File: config.mk
export PLATFORM = ihp-sg13g2
export DESIGN_NAME = spi_master
export DESIGN_NICKNAME = d
export VERILOG_FILES = /design/src/rtl/spi_pkg.sv /design/src/rtl/spi_clk_gen.sv /design/src/rtl/spi_master.sv
export SDC_FILE = /design/constraint.sdc
export NUM_CORES = 1
export LEC_CHECK = 0
export BUFFER_PORTS_ARGS = -buffer_cell sg13g2_buf_2
export CAP_MARGIN = 30
export CORE_MARGIN = 30
export CORE_UTILIZATION = 30
export DETAILED_ROUTE_END_ITERATION = 6
export PLACE_DENSITY_LB_ADDON = 0.12
export SLEW_MARGIN = 0
export SYNTH_ARGS = -nofsm -noshare
export SYNTH_HDL_FRONTEND = slang
export SYNTH_SLANG_ARGS = --single-unit
export TNS_END_PERCENT = 20
File: constraint.sdc
create_clock -name clk -period 4.5 [get_ports clk]
set_input_delay 0.675 -clock clk [delete_from_list [all_inputs] [get_ports clk]]
set_output_delay 0.675 -clock clk [all_outputs]
set_load 0.02 [all_outputs]
File: src/rtl/spi_pkg.sv
// Shared types and constants for the SPI master transaction engine.
package spi_pkg;
    localparam int SPI_ADDR_W = 4;
    localparam int SPI_BYTE_W = 8;
    localparam int SPI_RD_BIT = 4;

    typedef enum logic [2:0] {
        IDLE,
        LEAD,
        CMD,
        GAP,
        DATA,
        TRAIL,
        DONE
    } spi_state_t;

    // Command byte layout: read flag at SPI_RD_BIT, address in the low nibble.
    function automatic logic [SPI_BYTE_W-1:0] spi_cmd_byte(input logic rd,
                                                           input logic [SPI_ADDR_W-1:0] addr);
        logic [SPI_BYTE_W-1:0] b;
        b                 = '0;
        b[SPI_ADDR_W-1:0] = addr;
        b[SPI_RD_BIT]     = rd;
        return b;
    endfunction
endpackage

File: src/rtl/spi_clk_gen.sv
// Mode-0 sck generator: CLK_DIV cycles low then CLK_DIV high while run is set.
// Latency: first rise CLK_DIV cycles after run rises; no backpressure, sck parks low when run drops.
module spi_clk_gen #(
    parameter int CLK_DIV = 4
) (
    input  logic clk,
    input  logic rst,
    input  logic run,
    output logic sck,
    output logic rise_stb,
    output logic fall_stb
);
    localparam logic [7:0] DIV_LAST = 8'(CLK_DIV - 1);

    logic [7:0] r_div;
    logic       r_sck;
    logic       w_edge;

    assign w_edge = run && (r_div == DIV_LAST);

    always_ff @(posedge clk or posedge rst) begin
        if (rst) begin
            r_div <= '0;
            r_sck <= 1'b0;
        end else if (!run) begin
            r_div <= '0;
            r_sck <= 1'b0;
        end else if (w_edge) begin
            r_div <= '0;
            r_sck <= ~r_sck;
        end else begin
            r_div <= r_div + 8'd1;
        end
    end

    assign sck      = r_sck;
    assign rise_stb = w_edge & ~r_sck;
    assign fall_stb = w_edge & r_sck;
endmodule

File: src/rtl/spi_master.sv
// SPI master: one start strobe runs command byte + data byte to the slave, LSB first, mode 0.
// Latency: done 34*CLK_DIV+GAP_CYCLES cycles after accept; start is ignored while busy (no queueing).
module spi_master
    import spi_pkg::*;
#(
    parameter int CLK_DIV    = 4,
    parameter int GAP_CYCLES = 2
) (
    input  logic                  clk,
    input  logic                  master_reset,
    input  logic                  start,
    input  logic                  rd,
    input  logic [SPI_ADDR_W-1:0] addr,
    input  logic [SPI_BYTE_W-1:0] wdata,
    output logic                  busy,
    output logic                  done,
    output logic [SPI_BYTE_W-1:0] rdata,
    output logic                  sck,
    output logic                  mosi,
    input  logic                  miso,
    output logic                  enable
);
    localparam logic [7:0] CD_LAST  = 8'(CLK_DIV - 1);
    localparam logic [7:0] GAP_LAST = 8'(GAP_CYCLES - 1);

    spi_state_t            r_state, w_next;
    logic [7:0]            r_cnt;
    logic [2:0]            r_bit;
    logic [SPI_BYTE_W-1:0] r_tx, r_rx, r_data, r_rdata;
    logic                  r_rd;
    logic                  w_run, w_rise, w_fall, w_byte_end, w_timed, w_accept;

    assign w_run      = (r_state == CMD) || (r_state == DATA);
    assign w_timed    = (r_state == LEAD) || (r_state == GAP) || (r_state == TRAIL);
    assign w_accept   = (r_state == IDLE) && start;
    assign w_byte_end = w_fall && (r_bit == 3'd7);

    spi_clk_gen #(.CLK_DIV(CLK_DIV)) u_clk_gen (
        .clk      (clk),
        .rst      (master_reset),
        .run      (w_run),
        .sck      (sck),
        .rise_stb (w_rise),
        .fall_stb (w_fall)
    );

    always_comb begin
        w_next = r_state;
        case (r_state)
            IDLE:  if (start) w_next = LEAD;
            LEAD:  if (r_cnt == CD_LAST) w_next = CMD;
            CMD:   if (w_byte_end) w_next = (GAP_CYCLES == 0) ? DATA : GAP;
            GAP:   if (r_cnt == GAP_LAST) w_next = DATA;
            DATA:  if (w_byte_end) w_next = TRAIL;
            TRAIL: if (r_cnt == CD_LAST) w_next = DONE;
            DONE:  w_next = IDLE;
            default: w_next = IDLE;
        endcase
    end

    always_ff @(posedge clk or posedge master_reset) begin
        if (master_reset) begin
            r_state <= IDLE;
            r_cnt   <= '0;
            r_bit   <= '0;
            r_tx    <= '0;
            r_rx    <= '0;
            r_data  <= '0;
            r_rd    <= 1'b0;
            r_rdata <= '0;
        end else begin
            r_state <= w_next;
            r_cnt   <= (w_timed && (w_next == r_state)) ? r_cnt + 8'd1 : '0;
            if (w_fall) r_bit <= r_bit + 3'd1;
            // mosi only moves on sck falls; the data byte replaces the command at its last fall
            if (w_accept) begin
                r_rd   <= rd;
                r_data <= rd ? '0 : wdata;
                r_tx   <= spi_cmd_byte(rd, addr);
            end else if (w_fall) begin
                if (w_byte_end) r_tx <= (r_state == CMD) ? r_data : '0;
                else            r_tx <= {1'b0, r_tx[SPI_BYTE_W-1:1]};
            end
            if (w_rise && (r_state == DATA)) r_rx <= {miso, r_rx[SPI_BYTE_W-1:1]};
            if ((r_state == TRAIL) && (w_next == DONE) && r_rd) r_rdata <= r_rx;
        end
    end

    assign busy   = (r_state != IDLE);
    assign done   = (r_state == DONE);
    assign enable = busy && !done;
    assign mosi   = r_tx[0];
    assign rdata  = r_rdata;
endmodule

==> impl_metrics.yaml, run 1 <==
global_route:
  overflow: 0
  grt_pass1_vias: 1861
  grt_antenna_before_repair: 0
  track_usage_pct: 3.16
  grt_first_pass_wirelength_mm: 11.9
  grt_max_degree: 9
placed_design:
  dp.cells: 275
  dp_hpwl_mm: 5.71
  port_buffers: 29
  placed_area_um2: 4930
  gp_congestion: 0.504
synthesis:
  ys.flop_type: "dfrbpq_1"
  synthCells: 237
  synth_seq_cells: 56
  netlist_area_um2: 4600
  syn_avg_cell_area_um2: 19.4
  synthDistinctLibCells: 26
  synth_warnings: 1
  ys_seq_area_share_pct: 59.6
  synth_nets: 254
cts:
  root_buffer: "buf_4"
  cts_sinks: 56
  numCtsBuffers: 9
  cts_hold_buffers: 0
  clk_pin_slew_worst_paths_ps: 50
  insertion_delay_ps: 240
  clockBufferDepth: 2
  cts_tree: "built"
  cts_setup_buffers: 0
  cts-htree-levels: 3
  post_cts_resized: 0
detailed_routing:
  drc: 0
  drtPass1Iterations: 4
  drt_iter0_drc: 93
  ant_nets: 0
  routedLengthmetal2_mm: 3.74
  wl_metal4_um: 55
  vias: 1741
  wl_per_cell_um: 26.5
  wl_metal3_mm: 3.74
  via_per_inst: 6.13
  wl_mm: 7.54
  top_layer: "Metal4"
worst_hold_path:
  min_path_type: "reg2reg"
setup_path:
  cpPeakStageDelay_ps: 350
  end_kind: "output pin"
  cp_num_cells: 3
  path_max_fanout: 5
  r2r_cells: 6
  r2r-start: "r_state[2]"
  arrival_ps: 1040
  crit_end: "enable"
  crit_required_ps: 3830
  crit_slowest_cell: "nor3_1"
  r2r-end: "r_data[3]"
  rrSetupSlack_ps: 2870
  worstSetupStartpointType: "register"
  critPathTopFamily: "simple AND/OR/NAND/NOR gates"
  worstPathCellList: "nor3_1, nor2_1, buf_2"
  crit_start: "r_state[2]"
  cp_num_buf_inv: 1
  crit_type: "reg2out"
floorplan:
  io_pins: 30
  die_y_um: 184
  core_area_um2: 14900
  nWellTaps: 0
  start_util_pct: 30.8
  rows: 32
  die_area_um2: 33800
  die_w_um: 184
sta:
  report.final.setup_viol: 0
  clock-skew-final_ps: 2.11
  drv_fanout: 0
  max_slew_margin_pct: 78.8
  tightest_slew_ps: 531
  rsz0062_at_grt: "no"
  slew_viol_final: 0
  fmax_ghz: 0.584
  fin_tns_setup_ps: 0
  final-hold-violation-count: 0
  period_minus_slack_ps: 1710
  period_share_pct: 38.0
power:
  ir_drop_v: 0.00143
  totalPowerFinal_mw: 0.852
  powerDensity_nw_per_um2: 168
  p_leak_nw: 633
layout:
  syn_to_final_growth_pct: 9.98
  fin_area_um2: 5060
  layoutNonFillerInstCount: 284
  nNetsFinal: 303
  antenna_cells: 0
  n_fill_cell: 976
  drive_gt1_share_pct: 15.8
outcome:
  status: "complete, no violations"
job:
  maxCapViolCount: 0
## sequential cells by signal, indices dropped and copies added, names as in the netlist
| register | cells |
|---|---|
| r_bit | 3 |
| r_cnt | 8 |
| r_data | 8 |
| r_rd | 1 |
| r_rx | 8 |
| r_state | 3 |
| r_tx | 8 |
| rdata | 8 |
| u_clk_gen.r_div | 8 |
| u_clk_gen.sck | 1 |
## synth_stat cells (2+ instances only)
cell type	number	share of area [%]
nand2_1	26	4.1
dfrbpq_1	56	60
buf_1	10	1.6
nor3_1	4	0.79
o21ai_1	16	3.2
nand2b_1	11	2.2
a21oi_1	2	0.39
nand4_1	7	1.7
xnor2_1	7	2.2
mux2_1	16	6.3
inv_1	8	0.95
nand3_1	20	3.9
nor2_1	22	3.5
a21o_1	6	1.7
xor2_1	10	3.2
a22oi_1	2	0.47
and3_1	2	0.55
nor4_2	3	1.4
or4_1	2	0.63
## cell usage in the layout (no fill, tap or decap), types with 8 or more instances in the layout
| cell | Yosys | routed |
|---|---|---|
| mux2_1 | 16 | 16 |
| dfrbpq_1 | 56 | 56 |
| o21ai_1 | 16 | 16 |
| buf_2 | 0 | 29 |
| nor2_1 | 22 | 22 |
| nand2b_1 | 11 | 11 |
| nand2_1 | 26 | 26 |
| xor2_1 | 10 | 10 |
| inv_1 | 8 | 8 |
| buf_1 | 10 | 19 |
| buf_4 | 0 | 9 |
| nand3_1 | 20 | 20 |
## worst min-delay path by stage
stage	cells past startpoint	slack (ps)	startpoint	endpoint
floorplan	2	260	r_data[0]	r_data[0]
global placement	2	280	r_data[2]	r_data[2]
detailed placement	2	280	r_data[2]	r_data[2]
CTS	2	290	r_data[2]	r_data[2]
global route	2	310	r_tx[5]	r_tx[5]
finish	2	290	r_tx[5]	r_tx[5]
## cell families after synthesis
| group | count (synthesis) | synth area share (%) |
|---|---|---|
| and+or+nand+nor | 103 | 20.3 |
| DFF | 56 | 59.6 |
| AOI/OAI and AO/OA | 26 | 5.68 |
| buffers and inverters | 19 | 2.68 |
| xor gates and xnor gates | 17 | 5.36 |
| muxes | 16 | 6.31 |
## tightest hold or removal path, delay by kind of cell, from the launching register on
family	cells	cell delay, ps
compound gates	1	40
flops	1	190
simple gates	1	40
## through the flow
stage / hold WS (ps) / setup WS [ps] / util, %
finish: 294 / 2790 / 33.9
global route: 306 / 2650 / 33.9
CTS: 295 / 2740 / 33.9
detailed placement: 279 / 2570 / 33.0
global placement: 279 / 2590 / 33.0
floorplan: 262 / 2640 / -
## final cells by class
class	instances	area, um^2	area share [%]
inverters	9	50.8	1.00
multi-input cells	162	1730	34.3
clock buffers	9	131	2.58
flip-flops and latches	56	2740	54.2
repair buffers	48	401	7.92
## power by group
| part | internal [mW] | switching [mW] |
|---|---|---|
| Clock | 0.0739 | 0.104 |
| Combinational | 0.00603 | 0.00882 |
| Sequential | 0.658 | 0 |
## routing by layer
layer	global-route usage [%]	vias to the layer above
Metal4	0	0
Metal5	0	-
Metal3	5.45	11
Metal2	7.35	780
Metal1	-	950
(Power assumes the default switching activity.)
==> run 2: changes to the inputs <==
==> constraint.sdc (replaced) <==
create_clock -name clk -period 1.8 [get_ports clk]
set_input_delay 0.27 -clock clk [delete_from_list [all_inputs] [get_ports clk]]
set_output_delay 0.27 -clock clk [all_outputs]
set_load 0.02 [all_outputs]
==> run 2 against run 1 <==
  * Clock-buffer cell count unchanged
  * Combinational power increased to 2.6 times the previous value
  * Largest cell class unchanged
  * Total power increased by 150%
  * Clock power increased by 150%
  * Critical endpoint is now r_tx[0]
  * Via count decreased by 2.3%
  * Sequential power increased to 2.5 times the previous value
  * Non-clock buffer count increased by 3
==> impl_metrics.yaml, run 2 (synthesis gave the netlist of run 1 again) <==
cts:
  cts-htree-levels: 3
  cts_setup_buffers: 0
  clk_pin_slew_worst_paths_ps: 50
  cts_hold_buffers: 0
  cts_sinks: 56
  root_buffer: "buf_4"
  cts_tree: "built"
  insertion_delay_ps: 240
  numCtsBuffers: 9
  clockBufferDepth: 2
  post_cts_resized: 0
detailed_routing:
  wl_mm: 7.48
  drtPass1Iterations: 4
  via_per_inst: 5.93
  vias: 1701
  ant_nets: 0
  wl_per_cell_um: 26.1
  drt_iter0_drc: 89
  drc: 0
layout:
  syn_to_final_growth_pct: 10.6
  final_cell_mix: "dfrbpq_1 (56), buf_2 (33), nand2_1 (26)"
  nNetsFinal: 306
  layout_commonest_cell: "dfrbpq_1"
  antenna_cells: 0
  drive_gt1_share_pct: 17.1
setup_path:
  crit_start: "u_clk_gen.r_div[4]"
  cp_num_cells: 6
  arrival_ps: 1610
  r2r_cells: 6
  cp_num_buf_inv: 1
  end_kind: "register"
  r2r-end: "r_tx[0]"
  crit_type: "reg2reg"
  crit_slowest_cell: "nand3_1"
  path_max_fanout: 8
  worstSetupStartpointType: "register"
  cpMostUsedCell: "nand3_1"
  worstPathCellList: "or4_1, nor4_2, nand3_1, buf_1, a21o_1, nand3_1"
  rrSetupSlack_ps: 320
  critPathTopFamily: "simple AND/OR/NAND/NOR gates"
  r2r-start: "u_clk_gen.r_div[4]"
  crit_end: "r_tx[0]"
  crit_required_ps: 1920
  cpPeakStageDelay_ps: 330
outcome:
  status: "complete, no violations"
power:
  totalPowerFinal_mw: 2.13
  p_leak_nw: 635
  p_sw_mw: 0.278
  seq_power_share_pct: 77.5
  power.internal_mw: 1.85
  combPwrFrac_pct: 1.8
  powerDensity_nw_per_um2: 418
  clkPwrFrac_pct: 20.7
  p_sw_share_pct: 13.1
  ir_drop_v: 0.00313
floorplan:
  core_area_um2: 14900
  io_pins: 30
  rows: 32
  die_y_um: 184
  start_util_pct: 30.8
  nWellTaps: 0
  die_area_um2: 33800
  die_w_um: 184
global_route:
  grt_max_degree: 9
  grt_pass1_vias: 1890
  grt_first_pass_wirelength_mm: 12.1
  overflow: 0
  grt_antenna_before_repair: 0
  track_usage_pct: 3.19
placed_design:
  dp_hpwl_mm: 5.79
  dp_slack_ps: 305
  gp_congestion: 0.510
  port_buffers: 29
sta:
  fmax_ghz: 0.674
  tightest_slew_ps: 301
  drv_fanout: 0
  report.final.setup_viol: 0
  rsz0062_at_grt: "no"
  period_share_pct: 82.4
  final-hold-violation-count: 0
  worst_slack_ps: 317
  max_slew_margin_pct: 88.0
  fin_tns_setup_ps: 0
  period_minus_slack_ps: 1480
  slew_viol_final: 0
  clock-skew-final_ps: 4.47
worst_hold_path:
  min_path_type: "in2reg"
job:
  maxCapViolCount: 0
[run 2: worst min path at each step]
| stage | start | to | slack (ps) | cells past startpoint |
|---|---|---|---|---|
| 2_1_floorplan | r_data[0] | r_data[0] | 260 | 2 |
| 3_3_place_gp | r_tx[5] | r_tx[5] | 280 | 2 |
| 3_5_place_dp | r_data[5] | r_data[5] | 280 | 2 |
| 4_1_cts | wdata[7] | r_data[7] | 190 | 3 |
| 5_1_grt | wdata[3] | r_data[3] | 190 | 3 |
| 6_report | wdata[2] | r_data[2] | 210 | 3 |
[run 2: stage by stage]
stage / cell area, um^2 / hold WS [ps] / std cells / utilization [%]
floorplan: 4600 / 262 / 237 / -
global placement: 4960 / 278 / 278 / 33.2
detailed placement: 4960 / 279 / 278 / 33.2
CTS: 5090 / 192 / 287 / 34.1
global route: 5090 / 186 / 287 / 34.1
finish: 5090 / 208 / 287 / 34.1
[run 2: layout make-up]
| type | instances | area [um^2] |
|---|---|---|
| clock buffer | 9 | 131 |
| fill | 960 | 9830 |
| inverter | 9 | 50.8 |
| multi-input combinational | 162 | 1730 |
| sequential | 56 | 2740 |
| timing repair buffer | 51 | 430 |
[run 2: tightest hold or removal path: stages]
cell and delay [ps]:
buf_2 60, nand2b_1 40, o21ai_1 50
[run 2: power by group through the flow]
stage                     registers [mW]  logic, mW  clock network (mW)
after global routing                1.64     0.0437               0.504
after global placement              1.67     0.0402                   0
after detailed placement            1.67     0.0401                   0
after CTS                           1.64     0.0403               0.466
after floorplan                     1.67     0.0162                   0
final                               1.65     0.0390               0.440
[run 2: routing by layer]
metal	vias to the layer above	track usage [%]	wire length [um]
Metal5	-	0	0
Metal4	0	0.0789	65
Metal3	10	5.28	3430
Metal2	740	7.63	3990
Metal1	951	-	-
